`src/rtl/tiny_axi_pkg.sv`:
```
// Shared constants for the tiny_axi request-channel blocks.
package tiny_axi_pkg;

    typedef enum logic [1:0] {
        REQC_IDLE = 2'b00,
        REQC_AREQ = 2'b01,
        REQC_BOUT = 2'b10,
        REQC_ERR  = 2'b11
    } reqc_state_t;

    localparam logic [5:0] ATOP_NONE = 6'b000000;

endpackage

```
`src/rtl/sfifo.sv`:
```
// Show-ahead synchronous FIFO with occupancy count; writes when full and reads
// when empty are ignored.
module sfifo #(
    parameter int SFIFODW = 8,
    parameter int SFIFOAW = 2,
    parameter int SFIFODP = 4
) (
    input  logic               clk,
    input  logic               rst_n,
    input  logic               wen,
    input  logic [SFIFODW-1:0] wdata,
    input  logic               ren,
    output logic [SFIFODW-1:0] rdata,
    output logic               full,
    output logic               empty,
    output logic [SFIFOAW:0]   count
);

    logic [SFIFODW-1:0] mem [SFIFODP];
    logic [SFIFOAW-1:0] wptr;
    logic [SFIFOAW-1:0] rptr;
    logic               do_w;
    logic               do_r;

    assign full  = (count == (SFIFOAW+1)'(SFIFODP));
    assign empty = (count == '0);
    assign do_w  = wen & ~full;
    assign do_r  = ren & ~empty;
    assign rdata = mem[rptr];

    always_ff @(posedge clk) begin
        if (do_w) mem[wptr] <= wdata;
    end

    always_ff @(posedge clk or negedge rst_n) begin
        if (!rst_n) begin
            wptr  <= '0;
            rptr  <= '0;
            count <= '0;
        end else begin
            if (do_w) wptr <= wptr + SFIFOAW'(1);
            if (do_r) rptr <= rptr + SFIFOAW'(1);
            case ({do_w, do_r})
                2'b10:   count <= count + (SFIFOAW+1)'(1);
                2'b01:   count <= count - (SFIFOAW+1)'(1);
                default: count <= count;
            endcase
        end
    end

endmodule

```
`src/rtl/req_chan_mngr_p.sv`:
```
// Request-channel manager: queues requests, arbitrates for the request bus,
// issues tagged a_* transfers under an outstanding limit, feeds tag+wdata onward.
module req_chan_mngr_p
    import tiny_axi_pkg::*;
#(
    parameter int              MIDW     = 2,
    parameter logic [MIDW-1:0] MID      = 2'b00,
    parameter int              TAGW     = 2,
    parameter int              AW       = 32,
    parameter int              DW       = 128,
    parameter int              QAW      = 2,
    parameter int              MAX_OUTS = 4
) (
    input  logic                 clk,
    input  logic                 rst_n,
    output logic                 req_rq,
    input  logic                 gnt_rq,
    output logic                 a_valid,
    input  logic                 a_ready,
    output logic [MIDW+TAGW-1:0] a_id,
    output logic [AW-1:0]        a_addr,
    output logic                 a_write,
    output logic [5:0]           a_atop,
    input  logic                 start_rq,
    output logic                 start_ready,
    input  logic [AW-1:0]        in_addr,
    input  logic                 in_write,
    input  logic [DW-1:0]        in_data,
    output logic                 next_rq,
    output logic [MIDW+TAGW-1:0] next_id,
    output logic [DW-1:0]        next_data,
    input  logic                 ren_id_data,
    input  logic                 rsp_done,
    output logic [TAGW:0]        outs_cnt,
    output logic                 ovf_err,
    output logic [1:0]           dbg_state
);

    localparam int AFW = TAGW + 1 + AW;
    localparam int DFW = TAGW + DW;
    localparam logic [TAGW:0]   MAX_C = (TAGW+1)'(MAX_OUTS);
    localparam logic [TAGW+1:0] MAX_W = (TAGW+2)'(MAX_OUTS);

    reqc_state_t     state;
    logic [TAGW-1:0] tag;
    logic [AFW-1:0]  a_head;
    logic [DFW-1:0]  d_head;
    logic [QAW:0]    a_cnt;
    logic [QAW:0]    d_cnt;
    logic            a_full, a_empty, d_full, d_empty;
    logic            push, can_issue, chain_ok, rsp_take;
    logic            unused_dfifo;

    assign start_ready = ~a_full;
    assign push        = start_rq & start_ready;
    assign next_rq     = a_valid & a_ready;

    sfifo #(.SFIFODW(AFW), .SFIFOAW(QAW), .SFIFODP(2**QAW)) u_addr_fifo (
        .clk(clk), .rst_n(rst_n), .wen(push), .wdata({tag, in_write, in_addr}),
        .ren(next_rq), .rdata(a_head), .full(a_full), .empty(a_empty), .count(a_cnt)
    );

    sfifo #(.SFIFODW(DFW), .SFIFOAW(QAW), .SFIFODP(2**QAW)) u_data_fifo (
        .clk(clk), .rst_n(rst_n), .wen(push), .wdata({tag, in_data}),
        .ren(ren_id_data), .rdata(d_head), .full(d_full), .empty(d_empty), .count(d_cnt)
    );

    assign unused_dfifo = &{1'b0, d_full, d_empty, d_cnt};

    // a_valid/a_ready: a transfer occurs on any cycle with both high (next_rq);
    // once a_valid rises, a_* hold steady because only next_rq pops the addr FIFO.
    assign a_id      = {MID, a_head[AFW-1 -: TAGW]};
    assign a_write   = a_head[AW];
    assign a_addr    = a_head[AW-1:0];
    assign a_atop    = ATOP_NONE;
    assign next_id   = {MID, d_head[DFW-1 -: TAGW]};
    assign next_data = d_head[DW-1:0];
    assign dbg_state = state;

    assign can_issue = ~a_empty & (outs_cnt < MAX_C);
    // Keep the bus only if another request is already queued and one more may go out.
    assign chain_ok  = gnt_rq & (a_cnt >= (QAW+1)'(2)) &
                       (({1'b0, outs_cnt} + (TAGW+2)'(1)) < MAX_W);
    assign rsp_take  = rsp_done & (outs_cnt != '0);

    always_ff @(posedge clk or negedge rst_n) begin
        if (!rst_n) begin
            state   <= REQC_IDLE;
            req_rq  <= 1'b0;
            a_valid <= 1'b0;
        end else begin
            case (state)
                REQC_IDLE: if (can_issue) begin
                    state  <= REQC_AREQ;
                    req_rq <= 1'b1;
                end
                REQC_AREQ: if (gnt_rq) begin
                    state   <= REQC_BOUT;
                    a_valid <= 1'b1;
                end
                REQC_BOUT: if (a_ready && !chain_ok) begin
                    state   <= REQC_IDLE;
                    req_rq  <= 1'b0;
                    a_valid <= 1'b0;
                end
                REQC_ERR: begin
                    req_rq  <= 1'b0;
                    a_valid <= 1'b0;
                end
                default: state <= REQC_ERR;
            endcase
        end
    end

    always_ff @(posedge clk or negedge rst_n) begin
        if (!rst_n) begin
            tag      <= '0;
            outs_cnt <= '0;
            ovf_err  <= 1'b0;
        end else begin
            if (push) tag <= tag + TAGW'(1);
            if (start_rq && !start_ready) ovf_err <= 1'b1;
            case ({next_rq, rsp_take})
                2'b10:   outs_cnt <= outs_cnt + (TAGW+1)'(1);
                2'b01:   outs_cnt <= outs_cnt - (TAGW+1)'(1);
                default: outs_cnt <= outs_cnt;
            endcase
        end
    end

endmodule
```
`config.mk`:
```
export PLATFORM = ihp-sg13g2
export DESIGN_NAME = req_chan_mngr_p
export DESIGN_NICKNAME = d
export VERILOG_FILES = /design/src/rtl/tiny_axi_pkg.sv /design/src/rtl/sfifo.sv /design/src/rtl/req_chan_mngr_p.sv
export SDC_FILE = /design/constraint.sdc
export NUM_CORES = 1
export LEC_CHECK = 0
export BUFFER_PORTS_ARGS = -buffer_cell sg13g2_buf_2
export CORE_MARGIN = 24
export CORE_UTILIZATION = 30
export DETAILED_ROUTE_END_ITERATION = 12
export GPL_TIMING_DRIVEN = 0
export MAX_ROUTING_LAYER = Metal4
export PLACE_DENSITY = 0.46
export SLEW_MARGIN = 20
export SYNTH_ARGS = -nofsm -noshare
export SYNTH_HDL_FRONTEND = slang
export SYNTH_HIERARCHICAL = 1
export SYNTH_SLANG_ARGS = --single-unit
```
`constraint.sdc`:
```
create_clock -name clk -period 2.17 [get_ports clk]
set_input_delay 0.1085 -clock clk [delete_from_list [all_inputs] [get_ports clk]]
set_output_delay 0.1085 -clock clk [all_outputs]
set_load 0.02 [all_outputs]
```
# After elaboration in Yosys (flattened, before gate mapping)

Memory sizes are Yosys's and may differ from the RTL's.
Index checks and enable logic that the tools add are counted.

Memories kept: 2
Bits in registers: 24
Memory bits (writable): 660
Logic and storage cells: 89
Input port bits: 168
Output and inout port bits: 185

Memory list:

| memory          | depth | width | rd ports | clocked after memory_dff | write ports | line        | text |
|---|---|---|---|---|---|---|---|
| u_data_fifo.mem | 4     | 130   | 1        | 0                        | 1           | sfifo.sv:19 | `logic [SFIFODW-1:0] mem [SFIFODP];` |
| u_addr_fifo.mem | 4     | 35    | 1        | 0                        | 1           | sfifo.sv:19 |  |

Reduce and logical (&&, ||, !) cells: 16
Equal/unequal tests: 14
Bitwise gates (word level): 14
$lt $le $gt $ge: 3
$add $sub $neg: 12
Multiplexer cells: 16

Operators by type and width:

| cell                                                 | count |
|---|---|
| case mux 3 bit (2 select lines)                      | 3 |
| nonzero test 3 bit                                   | 4 |
| adder 2 x 1 -> 2 bit (second input constant)         | 5 |
| bitwise AND 1 bit                                    | 10 |
| == test 2 bit (second input constant)                | 5 |
| adder 3 x 1 -> 3 bit (second input constant)         | 3 |
| subtractor 3 x 1 -> 3 bit (second input constant)    | 3 |
| == test 2 x 1 -> 1 bit (second input constant)       | 4 |
| two-way mux 1 bit                                    | 7 |
| == test 3 bit (second input constant)                | 2 |
| logical NOT 3 bit                                    | 2 |
| two-way mux 2 bit                                    | 3 |
| != test 2 bit (second input constant)                | 3 |
| case mux 1 bit (3 select lines)                      | 2 |
| case mux 2 bit (3 select lines)                      | 1 |
| AND reduction 3 bit                                  | 2 |
| nonzero test 2 bit                                   | 3 |
| adder 3 x 1 -> 4 bit (second input constant)         | 1 |
| < comparator 4 x 3 -> 1 bit (second input constant)  | 1 |
| NOT 1 bit                                            | 4 |
| AND reduction 4 bit                                  | 1 |
| >= comparator 3 x 2 -> 1 bit (second input constant) | 1 |
| < comparator 3 bit (second input constant)           | 1 |
| logical AND 1 bit                                    | 2 |
| 2 further kinds                                      | 2 |

# Depth between registers and ports, before layout

Gate-level depths: netlist of the first run.

Depth after elaboration: 7
Gate-level depth with buffers: 13
Depth with buffers taken out: 7

# Modules after synthesis

Netlist of the first run, hierarchy kept.

By module, submodules not included:

| module               | area an instance (sq um) | sequential area each (sq um) | instances | cells each |
|---|---|---|---|---|
| sfifo at u_data_fifo | 42,634.8                 | 25,817.1                     | 1         | 1,315 |
| sfifo at u_addr_fifo | 12,270.8                 | 7,201.4                      | 1         | 391 |
| req_chan_mngr_p      | 1,005.1                  | 489.9                        | 1         | 67 |

# Worst setup path before layout of the first run

No wires, ideal clock.

Path type: flip-flop to flip-flop
From: register u_addr_fifo.count[0]
To: memory u_data_fifo/mem[1][128] (netlist name)
Period minus slack after synthesis: 1,599 ps
Slack: 571 ps
Data required time: 2,048 ps
Buffers on the path: 6
Stages on the path, launching flop included: 14
Arrival: 1,477 ps
Library setup time: 122 ps
Cells stage by stage: dfrbpq_1 > buf_16 > nor2_2 > and2_1 > buf_4 > nor2b_1 > buf_8 > nand2_1 > a21oi_2 > nor2b_2 > buf_8 > buf_16 > buf_8 > mux2_1

Word-level cells in the longest chain between the ends: 6

Ends and longest elaborated chain:

| item                                    | line                  | text |
|---|---|---|
| from (decl)                             | sfifo.sv:16           | `output logic [SFIFOAW:0] count` |
| from (signal assigned)                  | sfifo.sv:44           | `2'b10: count <= count + (SFIFOAW+1)'(1);` |
| from (signal assigned)                  | sfifo.sv:45           | `2'b01: count <= count - (SFIFOAW+1)'(1);` |
| from (signal assigned)                  | sfifo.sv:46           | `default: count <= count;` |
| == test 3 bit                           | sfifo.sv:25           | `assign full = (count == (SFIFOAW+1)'(SFIFODP));` |
| named net a_full                        | req_chan_mngr_p.sv:50 | `logic a_full, a_empty, d_full, d_empty;` |
| NOT 1 bit                               | req_chan_mngr_p.sv:54 | `assign start_ready = ~a_full;` |
| bitwise AND 1 bit                       | req_chan_mngr_p.sv:55 | `assign push = start_rq & start_ready;` |
| named net push                          | req_chan_mngr_p.sv:51 | `logic push, can_issue, chain_ok, rsp_take;` |
| bitwise AND 1 bit                       | sfifo.sv:27           | `assign do_w = wen & ~full;` |
| two-way mux 1 bit                       | sfifo.sv:32           | `if (do_w) mem[wptr] <= wdata;` |
| two-way mux 1 bit (not written as such) | sfifo.sv:32           |  |
| to (decl)                               | sfifo.sv:19           |  |

The timed path passes the listed nets, and every way through them passes these cells.

# Worst setup path after layout of the first run

From: register u_addr_fifo.count[0]
To: memory u_data_fifo/mem[1][41] (netlist name)

Same word-level chain as after synthesis.

==> flow_summary_export.csv, run 1 <==
group,metric,value,unit
timing,slew_viol_final,0,
timing,skew,8.39,ps
critical_path,crit_buf_inv,8,
cts,cts_tree,"built",
global_routing,overflow,0,
global_routing,grt_max_degree,17,
logic_synthesis,yosysUniqueCellTypes,38,
placement,dp_hpwl,91.5,mm
routing,wirelength,121,mm
critical_path,path_cells,"buf_16, buf_2, nor2_2, and2_1, buf_4, nor2b_2, buf_8, buf_8, nand2_1, a21oi_2, nor2b_2, buf_8, buf_4, buf_1, mux2_1",
timing,period_needed,2050,ps
die,tapCellCount,0,
critical_path,path_class,"flop to flop",
routing,drc,0,
global_routing,grt_pass1_vias,20700,
critical_path,r2r_start,"u_addr_fifo/count[0]",
global_routing,grt_busiest_layer,"Metal2",
global_routing,grt_usage,0.0933,
final_layout,final_cells,3172,
routing,dr_wl_metal3,57.0,mm
logic_synthesis,synth.avg_cell_area,31.5,µm²
final_layout,layout-drive-gt1-share,0.197,
final_layout,areaGrowthSynthToFinish,30.0,%
routing,postRouteAntennaNets,0,
global_routing,grtUsagemetal3,0.118,
power,leakagePower,7600,nW
routing,first_iter_violations,491,
outcome,outcome,"finished, violations left",
critical_path,r2r_setup_slack,120,ps
outcome,failed_checks,"fanout limit",
critical_path,arrival,2280,ps
cts,numCtsBuffers,103,
critical_path,critical_path.top_delay_family,"buffers and inverters",
critical_path,cp_data_required_time,2400,ps
global_routing,grt_use_metal2,0.156,
timing,setup_slack,125,ps
die,rows,113,
timing,fmax,489,MHz
cts,clockRootBuffer,"buf_16",
routing,viasPerCell,5.57,
timing,tightest_slew,477,ps
logic_synthesis,netlist_instances,1773,
critical_path,critPathMostFrequentCell,"buf_8",
routing,first_pass_iters,4,
worst_hold_path,hp-class,"flop to flop",
timing,slew_headroom,0.810,
final_layout,postLayoutCoreUtil,0.394,
critical_path,r2r-end,"u_data_fifo/mem[1][41]",
timing,tns,0,ps
worst_hold_path,worstHoldStart,"ovf_err",
placement,dp_cells,2887,
logic_synthesis,syn_area,55900,µm²
cts,htreeDepth,4,
critical_path,cp-endpoint,"u_data_fifo/mem[1][41]",
final_layout,fin_nets,3330,
die,ios,353,
placement,place_congestion,0.659,
critical_path,reg2reg_depth,15,
routing,vias,17700,
timing,drv_fanout,1,
global_routing,grt_use_metal4,0,
logic_synthesis,ys_seq_elements,684,
power,power,0.0592,W
placement,port_buffers,341,
logic_synthesis,yosysWarnings,5,
timing,finalHoldViolations,0,
timing,setup_viol,0,
cts,cts_sinks,684,
critical_path,crit_cells,15,
power,power_density,814,nW/µm²
power,ir_drop,9040,µV
die,start_util,0.303,
die,die_area,230000,µm²
critical_path,startpoint_type,"flop",
timing,finalCritPeriodShare,0.942,
die,die_w,480,µm
global_routing,antenna_found_initial,1,
critical_path,cp-startpoint,"u_addr_fifo/count[0]",
timing,rsz0062_at_grt,"false",
cts,clock_latency,350,ps
routing,wl_metal4,556,µm
routing,routed_wire_length_per_instance,38.0,µm
job,cap_violations,0,
critical_path,critPathMaxStageDelay,270,ps
cts,clk_pin_slew,20,ps
placement,dpl_worst_slack,-403,ps
critical_path,crit_slowest_cell,"buf_1",
die,die_y,480,µm
cts,clk_path_buf_depth,3,
global_routing,grt_pass1_wl,174,mm
critical_path,cp_max_fo,8,
critical_path,crit_path_end_kind,"flop",
die,core,184000,µm²
routing,drt-metal2-wl,63.1,mm
logic_synthesis,synth.yosys.seq_area_share,0.599,
==> area by class of cell <==
cell class,count,area (µm²)
flip-flops and latches,684,33500
fillers,10700,112000
repair buffers,617,6800
clock inverters,1,10.9
multi-input cells,937,19500
diodes,1,5.44
clock buffers,113,5130
inverters,10,56.2
tie cells,670,4860
plain buffers,139,2870
==> layout by cell type (no fill, tap or decap), drive strengths merged, types with 9 or more instances in the layout <==
master | Yosys | layout
tielo | 1 | 10
buf | 139 | 701
mux4 | 165 | 165
inv | 10 | 11
o21ai | 10 | 10
nand2 | 12 | 12
nor2 | 9 | 9
a21oi | 12 | 12
mux2 | 662 | 662
dlygate4sd3 | 0 | 168
tiehi | 2 | 660
dfrbpq | 684 | 684
nand2b | 12 | 12
==> kinds of logic (layout without fill, tap and decap cells) <==
group,Yosys count,count (layout),synth area share
xor+xnor,11,11,0.00286
compound gates,29,29,0.00545
mux,827,827,0.327
other cells,3,671,0.000389
buf+inv,149,880,0.0522
simple gates,70,70,0.0124
flops,684,684,0.599
==> Yosys cell counts <==
| library cell | number | area [µm²] |
|---|---|---|
| xor2_1 | 5 | 72.6 |
| nor3_1 | 5 | 45.4 |
| nand3_1 | 2 | 18.1 |
| mux2_1 | 657 | 11900 |
| nor2b_2 | 1 | 12.7 |
| nand2_2 | 1 | 10.9 |
| nor4_2 | 2 | 43.5 |
| buf_4 | 13 | 189 |
| or3_1 | 1 | 12.7 |
| a221oi_1 | 4 | 58.1 |
| inv_1 | 9 | 49.0 |
| nand3b_1 | 6 | 76.2 |
| dfrbpq_1 | 684 | 33500 |
| nand4_1 | 2 | 21.8 |
| nor2_2 | 2 | 21.8 |
| a22oi_1 | 1 | 10.8 |
| nor2_1 | 7 | 50.8 |
| nor2b_1 | 7 | 63.5 |
| nand2b_1 | 12 | 109 |
| buf_1 | 29 | 210 |
| a21o_1 | 2 | 25.4 |
| buf_16 | 22 | 998 |
| a21oi_2 | 2 | 29.0 |
| buf_2 | 21 | 191 |
| nand2_1 | 11 | 79.8 |
| inv_2 | 1 | 7.26 |
| tiehi | 2 | 14.5 |
| mux2_2 | 5 | 99.8 |
| mux4_1 | 165 | 6290 |
| and2_1 | 6 | 54.4 |
| or2_1 | 1 | 9.07 |
| o21ai_1 | 10 | 90.7 |
| a21oi_1 | 10 | 90.7 |
| buf_8 | 54 | 1270 |
| nor3_2 | 2 | 32.7 |
| xnor2_1 | 6 | 87.1 |
| and4_1 | 2 | 29.0 |
| tielo | 1 | 7.26 |
==> worst min-delay path by stage <==
stage / to / slack (ps) / cells after the start
after detailed placement: ovf_err / 300 / 1
final: ovf_err / 300 / 1
after floorplan: a_valid / 210 / 0
after CTS: u_data_fifo/mem[3][96] / 210 / 3
after global routing: u_addr_fifo/mem[1][21] / 230 / 3
after global placement: ovf_err / 290 / 1
==> metal layers <==
| metal | part of all wire | vias up |
|---|---|---|
| Metal2 | 0.52 | 8157 |
| Metal5 | 0 | - |
| Metal3 | 0.47 | 67 |
| Metal4 | 0.0046 | 0 |
| Metal1 | - | 9447 |
==> through the flow <==
step	hold WS [ps]	instance area (µm²)
after floorplan	206	60800
after global placement	295	63800
after detailed placement	297	64600
after CTS	205	72600
after global routing	234	72700
final	298	72700
==> repair_timing <==
| action | 4_1_cts | 5_1_grt |
|---|---|---|
| hold endpoints to repair | 655 | 0 |
| hold buffers | 168 | 0 |
| resized for setup | 41 | 19 |
| endpoints found under the setup margin | 609 | 366 |
| setup buffers | 2 | 0 |
==> registers in the layout (all words and copies together) (netlist names) <==
name and cells:
u_addr_fifo/wptr 2, ovf_err 1, outs_cnt 3, tag 2, u_addr_fifo/rptr 2, req_rq 1, dbg_state 2, u_data_fifo/count 3
u_data_fifo/wptr 2, u_data_fifo/mem 520, u_addr_fifo/mem 140, u_data_fifo/rptr 2, u_addr_fifo/count 3, a_valid 1
==> report_power, final <==
group	internal, W	switching, W
sequential	0.0259	0.00212
combinational	0.0112	0.00844
clock	0.00756	0.00393
total	0.0447	0.0145
No activity file was read; power rests on OpenSTA's default activity.
==> run 2, diff against run 1 <==
--- a/config.mk
+++ b/config.mk
@@ -11,7 +11,7 @@
 export DETAILED_ROUTE_END_ITERATION = 12
 export GPL_TIMING_DRIVEN = 0
 export MAX_ROUTING_LAYER = Metal4
-export PLACE_DENSITY = 0.46
+export PLACE_DENSITY_LB_ADDON = 0.08
 export SLEW_MARGIN = 20
 export SYNTH_ARGS = -nofsm -noshare
 export SYNTH_HDL_FRONTEND = slang
==> flow_summary_export.csv, run 2 (synthesis results as in run 1) <==
group,metric,value,unit
critical_path,arrival,2240,ps
power,switching_share,0.244,
critical_path,startpoint_type,"flop",
final_layout,multi_input_area,19500,µm²
die,die_area,230000,µm²
die,die_w,480,µm
timing,finalHoldViolations,0,
final_layout,largest_reg_flops,520,
routing,first_iter_violations,518,
cts,cts_sinks,684,
die,ios,353,
global_routing,grt_pass1_vias,20500,
die,die_y,480,µm
timing,tightest_slew,509,ps
timing,slew_headroom,0.797,
die,start_util,0.303,
timing,drv_fanout,1,
outcome,failed_checks,"fanout limit",
power,clkPwrFrac,0.194,
routing,first_pass_iters,4,
final_layout,layout_commonest_cell,"dfrbpq_1",
final_layout,reg_top3,"u_data_fifo/mem: 520 flops, u_addr_fifo/mem: 140 flops",
final_layout,layout-drive-gt1-share,0.202,
final_layout,regArea,33500,µm²
outcome,outcome,"finished, violations left",
critical_path,path_class,"flop to flop",
final_layout,areaGrowthSynthToFinish,30.0,%
global_routing,antenna_found_initial,0,
timing,skew,9.31,ps
cts,cts_tree,"built",
timing,hold_ws,283,ps
job,cap_violations,0,
power,leakagePower,7570,nW
global_routing,grt_usage,0.0930,
global_routing,grt_max_degree,17,
cts,numCtsBuffers,103,
placement,port_buffers,341,
timing,period_needed,2010,ps
power,intPower,0.0447,W
global_routing,overflow,0,
cts,clk_pin_slew,20,ps
power,ir_drop,9580,µV
timing,rsz0062_at_grt,"false",
power,netSwitchingPower,0.0144,W
critical_path,crit_path_end_kind,"flop",
timing,fmax,498,MHz
timing,slew_viol_final,0,
cts,clock_latency,360,ps
die,core,184000,µm²
power,power_density,812,nW/µm²
worst_hold_path,hp-class,"flop to flop",
placement,place_congestion,0.649,
routing,vias,17500,
global_routing,grt_pass1_wl,173,mm
final_layout,final_cell_mix,"684 x dfrbpq_1, 660 x tiehi, 657 x mux2_1",
critical_path,cp_max_fo,8,
final_layout,regMostFlops,"u_data_fifo/mem",
cts,clockRootBuffer,"buf_16",
cts,htreeDepth,4,
timing,finalCritPeriodShare,0.925,
final_layout,fin_nets,3331,
final_layout,diodes,0,
power,pwr-share-seq,0.473,
power,pwr-share-comb,0.332,
placement,dpl_worst_slack,-582,ps
cts,clk_path_buf_depth,3,
die,rows,113,
final_layout,nFillCells,10800,
routing,routed_wire_length_per_instance,37.9,µm
timing,setup_viol,0,
timing,setup_slack,163,ps
routing,viasPerCell,5.52,
timing,tns,0,ps
routing,postRouteAntennaNets,0,
die,tapCellCount,0,
routing,drc,0,
routing,wirelength,120,mm
critical_path,cp_data_required_time,2410,ps
placement,dp_hpwl,90.2,mm
## run 2: cell types whose count changed in the layout (fill, tap and decap cells not counted)
| cell | previous run | this run |
|---|---|---|
| buf_2 | 389 | 405 |
| buf_1 | 93 | 81 |
| buf_4 | 29 | 27 |
| antennanp | 1 | 0 |
| dlygate4sd3_1 | 168 | 167 |
## run 2: final cells by class
class | count | share of cell area
flip-flops and latches | 684 | 0.461
plain buffers | 139 | 0.0394
clock inverters | 1 | 0.000150
tie cells | 670 | 0.0669
inverters | 10 | 0.000774
multi-input cells | 937 | 0.268
clock buffers | 113 | 0.0705
repair buffers | 618 | 0.0937
## run 2: per-stage QoR
stage,utilization,cells,instance area [µm²],total power [W]
after floorplan,-,2440,60800,0.0410
after global placement,0.346,2781,63800,0.0472
after detailed placement,0.351,2888,64600,0.0480
after CTS,0.394,3172,72600,0.0600
after global routing,0.394,3172,72700,0.0620
final,0.394,3172,72700,0.0591
## run 2: power by group through the flow
stage	logic [W]	registers, W	clock network [W]
final	0.0196	0.0280	0.0115
after global routing	0.0213	0.0285	0.0122
after CTS	0.0203	0.0280	0.0117
after detailed placement	0.0198	0.0282	0
after global placement	0.0192	0.0279	0
after floorplan	0.0137	0.0273	0
## run 2: worst paths after layout
path                                                 to            startpoint  depth (start not counted)  slack, ps
worst max-delay path            u_data_fifo/mem[2][118]  u_addr_fifo/count[0]                         15        160
worst min-delay path                            ovf_err               ovf_err                          1        280
worst max register to register  u_data_fifo/mem[2][118]  u_addr_fifo/count[0]                         15        160
worst min register to register                  ovf_err               ovf_err                          1        280
max in group asynchronous                       a_valid                 rst_n                          5        990
min in group asynchronous           u_data_fifo/wptr[1]                 rst_n                          2        400
## run 2: layer usage
| metal | wire length, µm | part of all wire | vias up | global-route usage |
|---|---|---|---|---|
| Metal5 | 0 | 0 | - | - |
| Metal3 | 55500 | 0.46 | 64 | 0.115 |
| Metal2 | 64300 | 0.53 | 7976 | 0.159 |
| Metal1 | - | - | 9458 | - |
| Metal4 | 535 | 0.0044 | 0 | 0 |
## run 2: worst max-delay path: stages, from the launching register on
cell and delay (ps):
dfrbpq_1 210, buf_16 90, buf_2 110, nor2_2 60, and2_1 80, buf_4 90
nor2b_2 60, buf_8 90, buf_8 80, nand2_1 60, nor3_2 110, buf_8 140
buf_16 110, buf_8 80, buf_1 280, mux2_1 240
## run 2: timing repair
| item | 4_1_cts | 5_1_grt |
|---|---|---|
| gates resized for setup | 51 | 21 |
| endpoints found under the setup margin | 673 | 406 |
| hold buffers | 167 | 0 |
| endpoints found under the hold margin | 654 | 0 |
| setup buffers | 3 | 0 |
==> run 3, diff against run 2 <==
--- a/config.mk
+++ b/config.mk
@@ -5,13 +5,13 @@
 export SDC_FILE = /design/constraint.sdc
 export NUM_CORES = 1
 export LEC_CHECK = 0
-export BUFFER_PORTS_ARGS = -buffer_cell sg13g2_buf_2
 export CORE_MARGIN = 24
 export CORE_UTILIZATION = 30
 export DETAILED_ROUTE_END_ITERATION = 12
+export DONT_BUFFER_PORTS = 1
 export GPL_TIMING_DRIVEN = 0
 export MAX_ROUTING_LAYER = Metal4
-export PLACE_DENSITY_LB_ADDON = 0.08
+export PLACE_DENSITY_LB_ADDON = 0.15
 export SLEW_MARGIN = 20
 export SYNTH_ARGS = -nofsm -noshare
 export SYNTH_HDL_FRONTEND = slang
==> flow_summary_export.csv, run 3 (synthesis results as in run 1) <==
group,metric,value,unit
timing,slew_viol_final,0,
critical_path,startpoint_type,"flop",
cts,numCtsBuffers,103,
placement,dp_hpwl,90.2,mm
final_layout,regMostFlops,"u_data_fifo/mem",
global_routing,grt_usage,0.0920,
die,die_w,480,µm
final_layout,final_cell_mix,"684 x dfrbpq_1, 660 x tiehi, 657 x mux2_1",
routing,first_pass_iters,4,
timing,finalCritPeriodShare,0.921,
cts,clockRootBuffer,"buf_16",
final_layout,layout_commonest_cell,"dfrbpq_1",
global_routing,overflow,0,
critical_path,arrival,2230,ps
timing,period_needed,2000,ps
critical_path,cp_max_fo,8,
timing,tns,0,ps
cts,clk_pin_slew,20,ps
cts,cts_sinks,684,
cts,clk_path_buf_depth,3,
final_layout,areaGrowthSynthToFinish,24.5,%
critical_path,crit_path_end_kind,"flop",
die,die_area,230000,µm²
routing,postRouteAntennaNets,0,
worst_hold_path,hp-class,"input pin to flop",
final_layout,final_cells,2834,
final_layout,final_area,69600,µm²
routing,wl_metal4,218,µm
critical_path,crit_buf_inv,8,
routing,drc,0,
die,tapCellCount,0,
die,core,184000,µm²
critical_path,critical_path.top_delay_family,"buffers and inverters",
final_layout,nFillCells,10800,
timing,skew,12.4,ps
placement,port_buffers,0,
critical_path,crit_slowest_cell,"buf_1",
cts,cts_tree,"built",
cts,htreeDepth,4,
global_routing,antenna_found_initial,1,
global_routing,grt_pass1_wl,170,mm
critical_path,path_cells,"buf_16, buf_2, nor2_2, and2_1, buf_4, nor2b_2, buf_8, buf_8, nand2_1, a21oi_2, nor2b_2, buf_8, buf_4, buf_1, mux2_1",
placement,place_congestion,0.647,
timing,tightest_slew,479,ps
die,die_y,480,µm
routing,vias,16500,
routing,dr_wl_metal3,55.8,mm
timing,slew_headroom,0.809,
cts,clock_latency,360,ps
global_routing,grt_pass1_vias,18900,
final_layout,fin_nets,2991,
die,start_util,0.303,
global_routing,grt_use_metal4,0,
final_layout,reg_top3,"u_data_fifo/mem: 520 flops, u_addr_fifo/mem: 140 flops",
power,ir_drop,12300,µV
final_layout,largest_reg_flops,520,
final_layout,regArea,33500,µm²
timing,drv_fanout,1,
power,leakagePower,7740,nW
die,ios,353,
routing,drt-metal2-wl,63.7,mm
routing,first_iter_violations,479,
routing,viasPerCell,5.83,
final_layout,multi_input_area,19500,µm²
critical_path,critPathMostFrequentCell,"buf_8",
die,rows,113,
outcome,failed_checks,"fanout limit",
global_routing,grtUsagemetal3,0.114,
placement,place_area,61500,µm²
timing,rsz0062_at_grt,"false",
final_layout,layout-drive-gt1-share,0.103,
timing,fmax,500,MHz
routing,routed_wire_length_per_instance,42.2,µm
job,cap_violations,0,
critical_path,cp_data_required_time,2410,ps
timing,finalHoldViolations,0,
timing,setup_viol,0,
power,power_density,821,nW/µm²
placement,dp_cells,2543,
global_routing,grt_max_degree,25,
timing,hold_ws,307,ps
critical_path,path_class,"flop to flop",
critical_path,critPathMaxStageDelay,250,ps
global_routing,grt_use_metal2,0.157,
final_layout,postLayoutCoreUtil,0.378,
routing,wirelength,120,mm
global_routing,grt_busiest_layer,"Metal2",
outcome,outcome,"finished, violations left",
-- run 3: cell types whose count changed in the layout (fill, tap and decap cells not counted) --
cell	delta
buf_1	+8
antennanp	+2
buf_2	-349
dlygate4sd3_1	+1
-- run 3: area by class of cell --
cell class              instances  area share
inverters                      10    0.000808
plain buffers                 139      0.0411
repair buffers                278      0.0535
clock inverters                 1    0.000156
clock buffers                 113      0.0736
flip-flops and latches        684       0.481
tie cells                     670      0.0698
diodes                          2    0.000156
multi-input cells             937       0.280
-- run 3: through the flow --
stage | power (W) | worst slack [ps]
detailed placement | 0.0460 | -445
finish | 0.0572 | 172
CTS | 0.0581 | 0.928
floorplan | 0.0410 | 571
global placement | 0.0452 | 123
global route | 0.0599 | 0.797
-- run 3: what timing repair did --
action | 4_1_cts | 5_1_grt
hold buffers | 168 | 0
pin swaps | 0 | 0
endpoints found under the setup margin | 606 | 455
gates resized for setup | 40 | 24
setup buffers | 2 | 0
hold endpoints to repair | 679 | 0
-- run 3: metal layers --
metal | part of all wire | up-vias
Metal5 | 0 | -
Metal4 | 0.0018 | 0
Metal2 | 0.53 | 7687
Metal3 | 0.47 | 51
Metal1 | - | 8774
-- run 3: where the power goes --
group / internal [W] / total, W / switching (W)
registers: 0.0259 / 0.0280 / 0.00217
logic: 0.00967 / 0.0177 / 0.00800
clock network: 0.00756 / 0.0115 / 0.00391
-- run 3: final timing paths --
check	from	to	slack, ps	depth (start not counted)
setup / recovery	u_addr_fifo/count[0]	u_data_fifo/mem[1][47]	170	15
hold / removal	in_data[4]	u_data_fifo/mem[3][4]	310	2
setup reg to reg	u_addr_fifo/count[0]	u_data_fifo/mem[1][47]	170	15
hold reg to reg	u_data_fifo/mem[1][2]	u_data_fifo/mem[1][2]	310	1
max in group asynchronous	rst_n	ovf_err	1270	3
min in group asynchronous	rst_n	dbg_state[0]	700	3
